<file path="config.mk">
export PLATFORM = ihp-sg13g2
export DESIGN_NAME = mux_sel_scanner
export DESIGN_NICKNAME = d
export VERILOG_FILES = /design/src/rtl/mux_sel_scanner.sv
export SDC_FILE = /design/constraint.sdc
export NUM_CORES = 1
export LEC_CHECK = 0
export ABC_AREA = 1
export BUFFER_PORTS_ARGS = -buffer_cell sg13g2_buf_2
export CORE_AREA = 20 20 83 86
export DETAILED_ROUTE_END_ITERATION = 10
export DIE_AREA = 0 0 103 106
export PLACE_DENSITY_LB_ADDON = 0.1
export SLEW_MARGIN = 10
export SYNTH_ARGS = -nofsm -noshare
export SYNTH_HDL_FRONTEND = slang
export SYNTH_SLANG_ARGS = --single-unit
</file>
<file path="constraint.sdc">
create_clock -name i_clk -period 3.3 [get_ports i_clk]
set_clock_uncertainty 0.05 [all_clocks]
set_input_delay 0 -clock i_clk [delete_from_list [all_inputs] [get_ports i_clk]]
set_output_delay 0 -clock i_clk [all_outputs]
set_load 0.01 [all_outputs]
</file>
<file path="src/rtl/mux_sel_scanner.sv">
// Channel sequencer feeding the 8:1 mux select/data inputs.
// Optional sweep counter output enabled by MUX_SEL_SCANNER_SWEEP_CNT_EN.
module mux_sel_scanner #(
    parameter int N_CH  = 8,
    parameter int DWELL = 4
) (
    input  logic            i_clk,
    input  logic            i_rst,
    input  logic            i_start,
    input  logic            i_stop,
    input  logic            i_cont,
    input  logic [N_CH-1:0] i_mask,
    input  logic            i_data,
    output logic [N_CH-1:0] o_sel_code,
    output logic            o_a,
    output logic            o_valid,
    output logic [2:0]      o_ch_idx,
    output logic            o_busy,
    output logic            o_done
`ifdef MUX_SEL_SCANNER_SWEEP_CNT_EN
    ,
    output logic [7:0]      o_sweep_cnt
`endif
);

    localparam int CW = (DWELL > 1) ? $clog2(DWELL) : 1;
    localparam logic [CW-1:0] LAST = CW'(DWELL - 1);

    typedef enum logic {
        IDLE,
        SCAN
    } state_t;

    state_t          state_q, state_d;
    logic [7:0]      mask_q, mask_d;
    logic            cont_q, cont_d;
    logic [2:0]      idx_q, idx_d;
    logic [CW-1:0]   cnt_q, cnt_d;
    logic            done_q, done_d;
    logic            a_q, a_d;
    logic [7:0]      above;
    logic            sweep_end;

    function automatic logic [2:0] lowest(input logic [7:0] m);
        logic [2:0] r;
        r = '0;
        for (int i = 7; i >= 0; i--) begin
            if (m[i]) r = 3'(i);
        end
        return r;
    endfunction

    // Enabled channels strictly above the current one; 2<<7 wraps to 0.
    assign above = mask_q & ~((8'd2 << idx_q) - 8'd1);

    assign sweep_end = (state_q == SCAN) && !i_stop
                     && (cnt_q == LAST) && (above == 8'd0);

    always_comb begin
        state_d = state_q;
        mask_d  = mask_q;
        cont_d  = cont_q;
        idx_d   = idx_q;
        cnt_d   = cnt_q;
        done_d  = 1'b0;
        unique case (state_q)
            IDLE: begin
                if (i_start && !i_stop) begin
                    mask_d = i_mask;
                    cont_d = i_cont;
                    if (i_mask != 8'd0) begin
                        state_d = SCAN;
                        idx_d   = lowest(i_mask);
                        cnt_d   = '0;
                    end else begin
                        done_d = 1'b1;
                    end
                end
            end
            SCAN: begin
                if (i_stop) begin
                    state_d = IDLE;
                    idx_d   = '0;
                    cnt_d   = '0;
                end else if (cnt_q == LAST) begin
                    cnt_d = '0;
                    if (above != 8'd0) begin
                        idx_d = lowest(above);
                    end else begin
                        done_d = 1'b1;
                        if (cont_q) begin
                            idx_d = lowest(mask_q);
                        end else begin
                            state_d = IDLE;
                            idx_d   = '0;
                        end
                    end
                end else begin
                    cnt_d = cnt_q + CW'(1);
                end
            end
            default: begin
                state_d = IDLE;
                idx_d   = '0;
                cnt_d   = '0;
            end
        endcase
        a_d = (state_d == SCAN) ? i_data : 1'b0;
    end

    always_ff @(posedge i_clk) begin
        if (i_rst) begin
            state_q <= IDLE;
            mask_q  <= '0;
            cont_q  <= 1'b0;
            idx_q   <= '0;
            cnt_q   <= '0;
            done_q  <= 1'b0;
            a_q     <= 1'b0;
        end else begin
            state_q <= state_d;
            mask_q  <= mask_d;
            cont_q  <= cont_d;
            idx_q   <= idx_d;
            cnt_q   <= cnt_d;
            done_q  <= done_d;
            a_q     <= a_d;
        end
    end

`ifdef MUX_SEL_SCANNER_SWEEP_CNT_EN
    logic [7:0] sweep_q;

    always_ff @(posedge i_clk) begin
        if (i_rst) begin
            sweep_q <= '0;
        end else if (sweep_end) begin
            sweep_q <= sweep_q + 8'd1;
        end
    end

    assign o_sweep_cnt = sweep_q;
`else
    logic unused_sweep;
    assign unused_sweep = sweep_end;
`endif

    assign o_busy     = (state_q == SCAN);
    assign o_valid    = o_busy;
    assign o_sel_code = o_busy ? (8'd1 << idx_q) : 8'd0;
    assign o_ch_idx   = idx_q;
    assign o_a        = a_q;
    assign o_done     = done_q;

endmodule

</file>
* Yosys cells after proc, flatten, opt, wreduce, memory -nomap -nowiden *
Index checks and enable logic that the tools add are counted.

cells by class
  bitwise logic cells = 4
  reductions and logical operators = 8
  shifts and indexed selects = 2
  $add $sub $neg = 2
  multiplexer cells = 50
  eq/ne operators = 4

operators by type and width
  cell                                              count
  two-way mux 3 bit                                 30
  nonzero test 8 bit                                2
  two-way mux 1 bit                                 11
  AND 8 bit                                         1
  two-way mux 2 bit                                 4
  two-way mux 8 bit                                 1
  inverter 8 bit                                    1
  left shift 1 x 3 -> 8 bit, first input constant   1
  left shift 2 x 3 -> 8 bit, first input constant   1
  subtractor 8 x 1 -> 8 bit, second input constant  1
  case mux 3 bit (2 select lines)                   1
  != test 2 bit, second input constant              2
  case mux 1 bit (2 select lines)                   2
  case mux 2 bit (2 select lines)                   1
  AND reduction 2 bit                               2
  != test 3 x 2 -> 1 bit, second input constant     1
  AND reduction 3 bit                               1
  adder 2 x 1 -> 2 bit, second input constant       1
  == test 2 bit, second input constant              1
  inverter 1 bit                                    2
  OR reduction 2 bit                                1
  logical AND 1 bit                                 1
  zero test 1 bit                                   1

word-level totals
  bits of input ports = 14
  register bits = 17
  output and inout bits = 15

* Depth between registers and ports, before layout *
Gate-level depths: netlist (run 1).

  word-level depth = 16
  depth in mapped cells = 17

* Worst setup path before layout (run 1) *
No wires, ideal clock.

  kind = reg2reg
  from = register idx_q[1], in the netlist o_ch_idx[1]
  to = register idx_q[1], in the netlist o_ch_idx[1]
  data arrival time = 944 ps
  path slack = 2167 ps
  stages on the path, launching flop included = 9
  buffers on the path = 0
  cells stage by stage = dfrbpq_1 nand2_2 o21ai_1 nand2_1 nand2b_2 nor2_2 and2_1 o21ai_1 a221oi_1

on the way
  word-level cells in the longest chain between the ends = 16

ends and longest elaborated chain
  item                                 RTL line  RTL
  start, declared                      37        logic [2:0] idx_q, idx_d;
  start signal, assigned               124       idx_q <= idx_d;
  left shift 2 x 3 -> 8 bit (*)        54        assign above = mask_q & ~((8'd2 << idx_q) - 8'd1);
  subtractor 8 x 1 -> 8 bit (*)        54
  inverter 8 bit (*)                   54
  AND 8 bit (*)                        54
  two-way mux 3 bit (8 in series)      48        if (m[i]) r = 3'(i);
  two-way mux 3 bit (*)                87        if (above != 8'd0) begin
  two-way mux 3 bit (*)                85        end else if (cnt_q == LAST) begin
  two-way mux 3 bit (*)                81        if (i_stop) begin
  case mux 3 bit (2 select lines) (*)  66        unique case (state_q)

Mark *: on every way between the ends. The rest lies on a longest branch, timed or not. The select of a mux whose other input is x is not followed.
A chain may end at the register's enable or synchronous reset.

* Final worst setup path (run 1) *
  from = register idx_q[0], in the netlist o_ch_idx[0]
  to = register a_q, in the netlist o_a

on the way
  word-level cells in the longest chain between the ends = 11

ends and longest elaborated chain
  item                             RTL line  RTL
  left shift 2 x 3 -> 8 bit        54
  subtractor 8 x 1 -> 8 bit        54
  inverter 8 bit                   54
  AND 8 bit                        54
  nonzero test 8 bit               87
  two-way mux 1 bit                87
  two-way mux 1 bit                85
  two-way mux 1 bit                81
  case mux 1 bit (2 select lines)  66
  inverter 1 bit (no line)         n/a
  OR reduction 2 bit (no line)     n/a
  end signal, assigned             119       a_q <= 1'b0;
  end signal, assigned             127       a_q <= a_d;
  end, declared                    40        logic a_q, a_d;

No other way between the ends.

==> key figures, run 1 <==
Run status
  • Status: complete, no violations

Logic synthesis
  • Post-synthesis sequential area ratio: 0.418
  • Mapped Area: 1990 sq um
  • Most common cell in the netlist: nand2_1
  • Top cells by count, synth: nand2_1, inv_1, a21oi_1
  • Count of cell types in the netlist: 23
  • Register bit total from synthesis: 17
  • Synth warnings: 1
  • Top FF cell, synth: dfrbpq_1
  • Share of the synthesized area in the top cell type: 0.418
  • Mean Syn Cell Area: 12.7 sq um
  • Syn Inst Count: 157
  • Cell taking the most area after synthesis: dfrbpq_1
  • Synth area leaders: dfrbpq_1, nand2_1, a21oi_1, o21ai_1, nor2_1

Routing
  • DRC: 0
  • Final antenna-violating net count: 0
  • Drt wl/cell: 19.8 microns
  • 1st-pass router iterations: 4
  • Initial DRC count: 69
  • Final WL: 4.36 mm
  • Via count: 1196
  • DR vias/cell: 5.44

STA
  • Worst slew pin tran: 166 ps
  • Final setup vio count: 0
  • RSZ-0062 raised after global routing: false
  • Final Hold Viols: 0
  • Final Cycle Share: 0.489
  • Slew Viols, Final: 0
  • Max-fanout violation count: 0
  • Setup Total Neg Slack: 0 ps
  • Worst setup margin: 1690 ps
  • Highest clock rate: 0.619 GHz
  • Fin crit period: 1610 ps
  • Max transition margin: 0.934

GRT
  • Total GRT Usage: 0.0609
  • Largest net degree at the start of global routing: 9
  • Initial antenna violation count: 0
  • Grt ovf: 0
  • First-pass GRT wire length: 7.08 mm
  • Vias in the first global route: 1127

Power
  • Power Density: 176 nW/um^2
  • Int Pwr: 0.358 mW
  • Switching power: 0.101 mW
  • Comb pwr share: 0.171
  • Peak supply drop: 1.74 mV
  • Clk pwr share: 0.179
  • Leak pwr: 86.4 nW
  • Switching Fraction: 0.221
  • Sequential fraction of design power: 0.650

Layout
  • Fraction of layout cells with a size suffix above 1: 0.205
  • Layout Area Growth over Synthesis: 30.7%
  • ANT cells: 0
  • # nets final: 233
  • Final instance area: 2600 sq um

Critical path
  • Endpoint class of the critical path: flop
  • Worst path slowest cell: dlygate4sd3_1
  • Critical path type: flop to flop
  • CP max stage delay: 360 ps
  • Worst EP required: 3330 ps
  • Reg2Reg Depth: 10
  • Worst-path fanout max: 6
  • Crit-path cells: nand2_2, o21ai_1, nand2_1, nand2b_2, nor2_2, nand3_1, nand2_1, a21oi_2, and2_1, dlygate4sd3_1
  • Crit path depth: 10
  • Crit path top cell by count: nand2_1
  • WP buf/inv: 1
  • CP Launch Type: flop
  • Worst endpoint data arrival time: 1650 ps
  • Top Family by Delay on Critical Path: simple AND/OR/NAND/NOR gates

CTS
  • Worst skew pair latency: 200 ps
  • Post-CTS Setup Inserts: 0
  • Clock Sinks: 17
  • Root Driver: buf_2
  • Clock transition at the registers of the reported paths: 60 ps
  • Htree depth: 2
  • Post_cts resized: 0
  • Clock Tree Buf Depth: 2
  • TritonCTS Buffers: 5
  • CTS tree: done

Place
  • Final GP Congestion: 0.494
  • Number of port buffers: 28
  • Placed Area: 2360 sq um
  • Hpwl dp: 3.40 mm
  • Post-Place Setup Slack: 2020 ps

Floorplan
  • Die width: 103 microns
  • Tapcells: 0
  • Initial Util: 0.528
  • Die area: 10900 sq um
  • Ports: 29
  • Die Ht: 106 microns
  • Core area: 3770 sq um
  • Row cnt: 16

Hold path
  • Hold Crit Class: input pin to flop
  • Hold Path Depth: 3

Job
  • Maximum Capacitance Violations: 0
[power by group through the flow]
stage | clock network (mW) | logic, mW | registers, mW
2_1_floorplan | 0 | 0.0454 | 0.302
3_3_place_gp | 0 | 0.0681 | 0.303
3_5_place_dp | 0 | 0.0695 | 0.303
4_1_cts | 0.0854 | 0.0766 | 0.299
5_1_grt | 0.0958 | 0.0883 | 0.299
6_report | 0.0823 | 0.0783 | 0.299
[final timing paths]
kind | slack (ps) | from | end
worst max register to register | 1690 | o_ch_idx[0]$_SDFFE_PP0P_ | o_a$_SDFF_PP0_
worst max-delay path | 1690 | o_ch_idx[0]$_SDFFE_PP0P_ | o_a$_SDFF_PP0_
worst min-delay path | 20 | i_mask[6] | mask_q[6]$_SDFFE_PP0P_
worst min register to register | 260 | mask_q[0]$_SDFFE_PP0P_ | mask_q[0]$_SDFFE_PP0P_
[final cells by class]
type	count	area [sq um]
Fill cell	199	1170
Multi-Input combinational cell	113	1000
Sequential cell	17	833
Timing Repair Buffer	42	455
Inverter	23	131
Tie cell	17	123
Clock buffer	5	45.4
Clock inverter	3	16.3
[worst min-delay path, stage by stage]
cell,delay (ps)
buf_2,80
o21ai_1,110
a21oi_1,40
[flip-flops by register name (all words and copies together), names as in the netlist]
register and cells:
cnt_q 2, cont_q 1, mask_q 8, o_done 1
o_a 1, o_ch_idx 3, o_busy 1
[through the flow]
stage | hold slack, ps | cells | util | power, mW
floorplan | 2.72 | 173 | - | 0.348
detailed placement | 108 | 201 | 0.626 | 0.373
CTS | 3.85 | 219 | 0.686 | 0.461
global placement | 109 | 201 | 0.626 | 0.371
global route | 23.4 | 220 | 0.690 | 0.483
finish | 24.8 | 220 | 0.690 | 0.459
[layout by cell type, fill, tap and decap left out]
cell            n
nand2_1        28
nor2_1         17
nand2b_2        1
nand3_1         6
a21oi_1        19
inv_2           3
nand2_2         1
dfrbpq_1       17
tiehi          17
nand3b_1        1
and2_1          2
nor4_2          1
o21ai_1        17
dlygate4sd3_1  11
nor2b_1         5
inv_1          23
nor2b_2         1
nand2b_1        1
nor3_2          1
a21oi_2         1
nor2_2          3
buf_1           3
nor3_1          6
a221oi_1        2
buf_2          33
[timing repair]
action	in CTS	in global routing
setup endpoints to repair	0	0
hold buffers	10	1
hold endpoints to repair	13	1
[per-layer routing]
metal / global-route usage / wire length, microns / up-vias
Metal5: 0 / 0 / -
Metal4: 0 / 176 / 0
Metal3: 0.0806 / 1540 / 46
Metal2: 0.178 / 2640 / 521
Metal1: - / - / 629
[cell families after synthesis]
group | share of synthesized area
flops | 0.418
compound gates | 0.186
buf+inv | 0.0765
other cells | 0.00364
simple gates | 0.316
Power figures use the tool's default switching activity.
==> inputs of run 2 (changes only) <==
==> constraint.sdc (replaced) <==
create_clock -name i_clk -period 1.6 [get_ports i_clk]
set_clock_uncertainty 0.05 [all_clocks]
set_input_delay 0 -clock i_clk [delete_from_list [all_inputs] [get_ports i_clk]]
set_output_delay 0 -clock i_clk [all_outputs]
set_load 0.01 [all_outputs]
==> run 2 against run 1 <==
  * Final area decreased by 1.2%
  * Cell count decreased by 0.91%
  * Die area unchanged
  * Sequential power increased by 110%
  * Register-to-register slack got worse by 1400 ps
  * First-iteration DRC count increased by 14%
  * Clock-buffer cell count unchanged
  * Power increased by 110%
  * Critical path type unchanged
  * Largest cell class unchanged
  * Highest routed layer is now Metal5
==> key figures, run 2 (synthesis results as in run 1) <==
Run status
  • Status: complete, no violations (unchanged)

Critical path
  • Crit path depth: 9 (was 10)
  • Reg2Reg Depth: 9 (was 10)
  • Worst path slowest cell: dfrbpq_1 (was dlygate4sd3_1)
  • Worst EP required: 1610 ps (was 3330 ps)
  • Reg-to-Reg Start: o_ch_idx[0]$_SDFFE_PP0P_ (unchanged)
  • Reg-to-reg endpoint: o_ch_idx[1]$_SDFFE_PP0P_ (was o_a$_SDFF_PP0_)
  • Top Family by Delay on Critical Path: simple AND/OR/NAND/NOR gates (unchanged)
  • Crit-path cells: inv_1, nand2_1, a21oi_1, nor2b_2, nand2b_2, nor2_2, and2_1, o21ai_1, a221oi_1 (was nand2_2, o21ai_1, nand2_1, nand2b_2, nor2_2, nand3_1, nand2_1, a21oi_2, and2_1, dlygate4sd3_1)
  • Worst-path fanout max: 6 (unchanged)
  • Crit path to: o_ch_idx[1]$_SDFFE_PP0P_ (was o_a$_SDFF_PP0_)
  • Worst endpoint data arrival time: 1300 ps (was 1650 ps)
  • Reg-to-reg slack, setup: 310 ps (was 1690 ps)
  • CP Launch Point: o_ch_idx[0]$_SDFFE_PP0P_ (unchanged)
  • Critical path type: flop to flop (unchanged)
  • CP max stage delay: 260 ps (was 360 ps)
  • Endpoint class of the critical path: flop (unchanged)
  • CP Launch Type: flop (unchanged)
  • WP buf/inv: 1 (unchanged)

STA
  • Worst slew pin tran: 204 ps (was 166 ps)
  • Final Cycle Share: 0.808 (was 0.489)
  • WHS: 15.4 ps (was 24.8 ps)
  • Fin crit period: 1290 ps (was 1610 ps)
  • Setup Total Neg Slack: 0 ps (unchanged)
  • RSZ-0062 raised after global routing: false (unchanged)
  • Slew Viols, Final: 0 (unchanged)
  • Max-fanout violation count: 0 (unchanged)
  • Highest clock rate: 0.774 GHz (was 0.619 GHz)
  • Worst setup margin: 308 ps (was 1690 ps)
  • Max transition margin: 0.919 (was 0.934)
  • Final Hold Viols: 0 (unchanged)
  • Final setup vio count: 0 (unchanged)

Routing
  • Wire length on Metal4: 330 microns (was 176 microns)
  • Drt wl/cell: 20.4 microns (was 19.8 microns)
  • 1st-pass router iterations: 4 (unchanged)
  • Final antenna-violating net count: 0 (unchanged)
  • Via count: 1187 (was 1196)
  • WL Metal2: 2.52 mm (was 2.64 mm)
  • Final WL: 4.46 mm (was 4.36 mm)
  • Initial DRC count: 79 (was 69)
  • DRC: 0 (unchanged)
  • DR vias/cell: 5.44 (about the same)
  • Metal3 WL: 1.58 mm (was 1.54 mm)

Floorplan
  • Row cnt: 16 (unchanged)
  • Die area: 10900 sq um (unchanged)
  • Die Ht: 106 microns (unchanged)
  • Core area: 3770 sq um (unchanged)
  • Ports: 29 (unchanged)
  • Die width: 103 microns (unchanged)
  • Tapcells: 0 (unchanged)
  • Initial Util: 0.528 (unchanged)

Layout
  • # nets final: 231 (was 233)
  • Final instance area: 2570 sq um (was 2600 sq um)
  • Fraction of layout cells with a size suffix above 1: 0.211 (was 0.205)
  • Most frequent cells in the layout: buf_2, nand2_1, inv_1 (unchanged)
  • Register area: 833 sq um (unchanged)
  • Most common cell after layout, fill and taps aside: buf_2 (unchanged)
  • Layout Area Growth over Synthesis: 29.1% (was 30.7%)
  • Fillers: 185 (was 199)
  • Max FFs per register: 8 (unchanged)
  • Multi-input logic area: 1000 sq um (unchanged)
  • Register with the most flip-flops: mask_q (unchanged)
  • ANT cells: 0 (unchanged)

Power
  • Power Density: 369 nW/um^2 (was 176 nW/um^2)
  • Leak pwr: 90.8 nW (was 86.4 nW)
  • Peak supply drop: 3.06 mV (was 1.74 mV)

GRT
  • Initial antenna violation count: 0 (unchanged)
  • Grt ovf: 0 (unchanged)
  • Total GRT Usage: 0.0610 (was 0.0609)
  • Vias in the first global route: 1139 (was 1127)
  • First-pass GRT wire length: 7.11 mm (was 7.08 mm)
  • Largest net degree at the start of global routing: 9 (unchanged)

Place
  • Post-Place Setup Slack: 353 ps (was 2020 ps)
  • Placed Area: 2360 sq um (about the same)
  • Number of port buffers: 28 (unchanged)
  • Final GP Congestion: 0.493 (was 0.494)
  • Hpwl dp: 3.45 mm (was 3.40 mm)

CTS
  • Worst skew pair latency: 200 ps (about the same)
  • Root Driver: buf_2 (unchanged)
  • CTS tree: done (unchanged)
  • Post-CTS Setup Inserts: 0 (unchanged)
  • Htree depth: 2 (unchanged)
  • Clock transition at the registers of the reported paths: 60 ps (about the same)
  • TritonCTS Buffers: 5 (unchanged)
  • Clock Tree Buf Depth: 2 (unchanged)
  • Clock Sinks: 17 (unchanged)

Hold path
  • Hold Crit Class: input pin to flop (unchanged)
  • Hold Path Depth: 3 (unchanged)

Job
  • Maximum Capacitance Violations: 0 (unchanged)
==> run 2: changes by cell type in the layout (fill, tap and decap cells not counted), sizes merged <==
cell	before	now
dlygate4sd3	11	9
==> run 2: power breakdown <==
part / switching, mW / internal, mW
combinational: 0.0934 / 0.0664
clock: 0.105 / 0.0678
sequential: 0.0149 / 0.602
==> run 2: how the worst min path moves through the flow <==
stage	startpoint	end
floorplan	i_rst	o_done$_SDFF_PP0_
global placement	i_data	o_a$_SDFF_PP0_
detailed placement	i_data	o_a$_SDFF_PP0_
CTS	i_mask[5]	mask_q[5]$_SDFFE_PP0P_
global route	i_mask[7]	mask_q[7]$_SDFFE_PP0P_
finish	i_mask[7]	mask_q[7]$_SDFFE_PP0P_
==> run 2: routing by layer <==
layer / vias to the layer above / part of all wire / global-route usage
Metal2: 512 / 0.57 / 0.177
Metal3: 49 / 0.35 / 0.0764
Metal4: 2 / 0.074 / 0.00690
Metal5: - / 0.0045 / 0
Metal1: 624 / - / -
==> run 2: repair_timing <==
action	4_1_cts	5_1_grt
hold buffers	9	0
hold endpoints to repair	13	0
resized for setup	0	0
==> run 2: cell type report <==
| class | instances | area share |
|---|---|---|
| flip-flops and latches | 17 | 0.324 |
| clock inverters | 3 | 0.00635 |
| clock buffers | 5 | 0.0176 |
| multi-input cells | 113 | 0.389 |
| repair buffers | 40 | 0.165 |
| tie cells | 17 | 0.0480 |
| inverters | 23 | 0.0508 |
==> run 2: tightest hold or removal path: cells and delay by family <==
family | cells | cell delay [ps]
buf+inv | 1 | 80
compound gates | 2 | 150
==> run 2: stage by stage <==
step	power [mW]	util	std cells
after floorplan	0.717	-	173
after global placement	0.764	0.626	201
after detailed placement	0.769	0.626	201
after CTS	0.953	0.682	218
after global routing	0.996	0.682	218
final	0.949	0.682	218
==> inputs of run 3 (changes only) <==
--- a/config.mk
+++ b/config.mk
@@ -7,9 +7,9 @@
 export LEC_CHECK = 0
 export ABC_AREA = 1
 export BUFFER_PORTS_ARGS = -buffer_cell sg13g2_buf_2
-export CORE_AREA = 20 20 83 86
+export CORE_MARGIN = 20
+export CORE_UTILIZATION = 49
 export DETAILED_ROUTE_END_ITERATION = 10
-export DIE_AREA = 0 0 103 106
 export PLACE_DENSITY_LB_ADDON = 0.1
 export SLEW_MARGIN = 10
 export SYNTH_ARGS = -nofsm -noshare
==> constraint.sdc (replaced) <==
create_clock -name i_clk -period 1.1 [get_ports i_clk]
set_clock_uncertainty 0.05 [all_clocks]
set_input_delay 0 -clock i_clk [delete_from_list [all_inputs] [get_ports i_clk]]
set_output_delay 0 -clock i_clk [all_outputs]
set_load 0.01 [all_outputs]
==> run 3 against run 2 <==
  * Clock power grew 40%
  * The run now ends with negative setup slack unresolved
  * Non-clock buffer count grew 20
  * Combinational power grew 72%
  * Global-route usage grew 0.13 points
  * Via count grew 8.6%
  * Critical path type unchanged
  * Sequential cell count is the same
  * Die area shrank 1.4%
  * First-iteration DRC count shrank 18%
  * Maximum frequency grew 8.5%
  * Power grew 49%
  * Sequential share of layout area shrank 2.0 points
  * Largest cell class unchanged
  * Sequential power grew 45%
==> key figures, run 3 (synthesis results as in run 1) <==
Hold path
  • Hold Crit Class: input pin to flop (unchanged)
  • Hold path start: i_stop (was i_mask[7])
  • Hold EP: o_busy$_SDFF_PP0_ (was mask_q[7]$_SDFFE_PP0P_)
  • Hold Path Depth: 4 (was 3)

Run status
  • Violated checks: negative setup slack
  • Status: finished with violations (was complete, no violations)

Layout
  • Finished Layout Cells: 238 (was 218)
  • Most frequent cells in the layout: buf_2, nand2_1, inv_1 (unchanged)
  • Layout Area Growth over Synthesis: 38.3% (was 29.1%)
  • Most common cell after layout, fill and taps aside: buf_2 (unchanged)
  • Fillers: 200 (was 185)
  • # nets final: 251 (was 231)
  • ANT cells: 0 (unchanged)
  • Register with the most flip-flops: mask_q (unchanged)
  • Max FFs per register: 8 (unchanged)
  • Final Core Density: 0.719 (was 0.682)
  • Fraction of layout cells with a size suffix above 1: 0.252 (was 0.211)
  • Final instance area: 2760 sq um (was 2570 sq um)

CTS
  • Clock Sinks: 17 (unchanged)
  • Worst skew pair latency: 190 ps (was 200 ps)
  • Clock Tree Buf Depth: 2 (unchanged)
  • CTS tree: done (unchanged)
  • TritonCTS Buffers: 5 (unchanged)
  • Root Driver: buf_2 (unchanged)
  • Htree depth: 2 (unchanged)
  • Clock transition at the registers of the reported paths: 60 ps (about the same)

GRT
  • Vias in the first global route: 1209 (was 1139)
  • First-pass GRT wire length: 7.27 mm (was 7.11 mm)
  • Largest net degree at the start of global routing: 9 (unchanged)
  • Total GRT Usage: 0.0623 (was 0.0610)
  • Initial antenna violation count: 0 (unchanged)
  • Grt ovf: 0 (unchanged)

Critical path
  • Worst-path fanout max: 3 (was 6)
  • Worst endpoint data arrival time: 1190 ps (was 1300 ps)
  • Endpoint class of the critical path: flop (unchanged)
  • Reg-to-reg endpoint: o_ch_idx[1]$_SDFFE_PP0P_ (unchanged)
  • Reg2Reg Depth: 8 (was 9)
  • CP Launch Type: flop (unchanged)
  • Worst EP required: 1100 ps (was 1610 ps)
  • Critical path type: flop to flop (unchanged)
  • Reg-to-Reg Start: o_ch_idx[0]$_SDFFE_PP0P_ (unchanged)
  • Reg-to-reg slack, setup: -90 ps (was 310 ps)

STA
  • Highest clock rate: 0.839 GHz (was 0.774 GHz)
  • Max transition margin: 0.940 (was 0.919)
  • Worst slew pin tran: 150 ps (was 204 ps)
  • Fin crit period: 1190 ps (was 1290 ps)
  • Final Hold Viols: 0 (unchanged)
  • Slew Viols, Final: 0 (unchanged)
  • RSZ-0062 raised after global routing: true (was false)
  • Setup Total Neg Slack: -256 ps (was 0 ps)
  • Worst setup margin: -91.4 ps (was 308 ps)
  • Final Cycle Share: 1.08 (was 0.808)
  • Final setup vio count: 5 (was 0)
  • Max-fanout violation count: 0 (unchanged)

Power
  • Leak pwr: 80.9 nW (was 90.8 nW)
  • Switching power: 0.319 mW (was 0.213 mW)
  • Peak supply drop: 5.12 mV (was 3.06 mV)
  • Clk pwr share: 0.172 (was 0.182)
  • Comb pwr share: 0.194 (was 0.168)
  • Power Density: 512 nW/um^2 (was 369 nW/um^2)
  • Int Pwr: 1.09 mW (was 0.736 mW)
  • Sequential fraction of design power: 0.633 (was 0.650)
  • Total chip power: 1.41 mW (was 0.949 mW)
  • Switching Fraction: 0.226 (was 0.225)

Place
  • Hpwl dp: 3.77 mm (was 3.45 mm)
  • Number of port buffers: 28 (unchanged)
  • Final GP Congestion: 0.488 (was 0.493)
  • Placed Area: 2490 sq um (was 2360 sq um)
  • Placed insts: 217 (was 201)

Floorplan
  • Tapcells: 0 (unchanged)
  • Die Ht: 104 microns (was 106 microns)
  • Die area: 10800 sq um (was 10900 sq um)
  • Initial Util: 0.520 (was 0.528)
  • Core area: 3830 sq um (was 3770 sq um)
  • Die width: 104 microns (was 103 microns)
  • Ports: 29 (unchanged)
  • Row cnt: 16 (unchanged)

Routing
  • Drt wl/cell: 19.6 microns (was 20.4 microns)
  • DR vias/cell: 5.42 (was 5.44)
  • Initial DRC count: 65 (was 79)
  • Final antenna-violating net count: 0 (unchanged)
  • Via count: 1289 (was 1187)
  • Wire length on Metal4: 338 microns (was 330 microns)
  • DRC: 0 (unchanged)
  • WL Metal2: 2.80 mm (was 2.52 mm)
  • Final WL: 4.67 mm (was 4.46 mm)
  • 1st-pass router iterations: 4 (unchanged)
  • Metal3 WL: 1.53 mm (was 1.58 mm)

Job
  • Maximum Capacitance Violations: 0 (unchanged)
## run 3: cell types whose count changed in the layout (fill, tap and decap cells not counted)
cell           delta
nor2_2            +2
a21oi_1           -3
dlygate4sd3_1     -2
inv_2             -1
a21oi_2           +3
nand2_2           +4
buf_4             +1
dfrbpq_1          -3
nand2_1           -4
dfrbpq_2          +3
nor2_1            -2
inv_4             +1
buf_1            +20
buf_2             +1
## run 3: critical path, cell delays in order (launching register included)
cell and delay (ps):
dfrbpq_2 210, nand2_2 60, o21ai_1 130, nand2_1 100, nand2b_2 130, nor2_2 60
and2_1 100, o21ai_1 70, a221oi_1 140
## run 3: cell type report
class / instances / area (sq um) / area share
tie: 17 / 123 / 0.0448
clock inverter: 3 / 16.3 / 0.00592
sequential: 17 / 838 / 0.304
multi-input combinational: 113 / 1040 / 0.377
clock buffer: 5 / 45.4 / 0.0165
timing repair buffer: 60 / 561 / 0.203
inverter: 23 / 134 / 0.0487
## run 3: worst max-delay path by stage
stage	to	slack [ps]	from	cells after the start
floorplan	o_ch_idx[1]$_SDFFE_PP0P_	10	o_ch_idx[1]$_SDFFE_PP0P_	8
global placement	o_ch_idx[0]$_SDFFE_PP0P_	-8	mask_q[6]$_SDFFE_PP0P_	17
detailed placement	o_ch_idx[1]$_SDFFE_PP0P_	-100	o_ch_idx[1]$_SDFFE_PP0P_	8
CTS	o_ch_idx[1]$_SDFFE_PP0P_	-80	o_ch_idx[0]$_SDFFE_PP0P_	8
global route	o_ch_idx[1]$_SDFFE_PP0P_	-160	o_ch_idx[0]$_SDFFE_PP0P_	8
finish	o_ch_idx[1]$_SDFFE_PP0P_	-90	o_ch_idx[0]$_SDFFE_PP0P_	8
## run 3: power by group through the flow
stage / logic (mW) / clock network, mW / registers (mW)
3_5_place_dp: 0.235 / 0 / 0.907
6_report: 0.275 / 0.243 / 0.894
2_1_floorplan: 0.136 / 0 / 0.910
4_1_cts: 0.257 / 0.251 / 0.893
5_1_grt: 0.305 / 0.272 / 0.895
3_3_place_gp: 0.227 / 0 / 0.905
## run 3: repair_timing
item                                    4_1_cts  5_1_grt
setup buffers                                 4        2
endpoints found under the setup margin        3        7
cloned                                        0        0
hold endpoints to repair                     11        0
gates resized for setup                       0       11
hold buffers                                  7        0
pin swaps                                     5        9
## run 3: per-layer routing
layer | vias to the layer above | GRT usage | share of wire
Metal1 | 670 | - | -
Metal2 | 567 | 0.191 | 0.60
Metal3 | 52 | 0.0703 | 0.33
Metal4 | 0 | 0.00596 | 0.072
Metal5 | - | 0 | 0
## run 3: through the flow
step                hold slack, ps  worst slack, ps
finish                        9.89            -91.4
global route                  2.84             -161
CTS                           6.46            -79.7
detailed placement             107            -98.8
global placement               106            -8.04
floorplan                     2.72             10.6
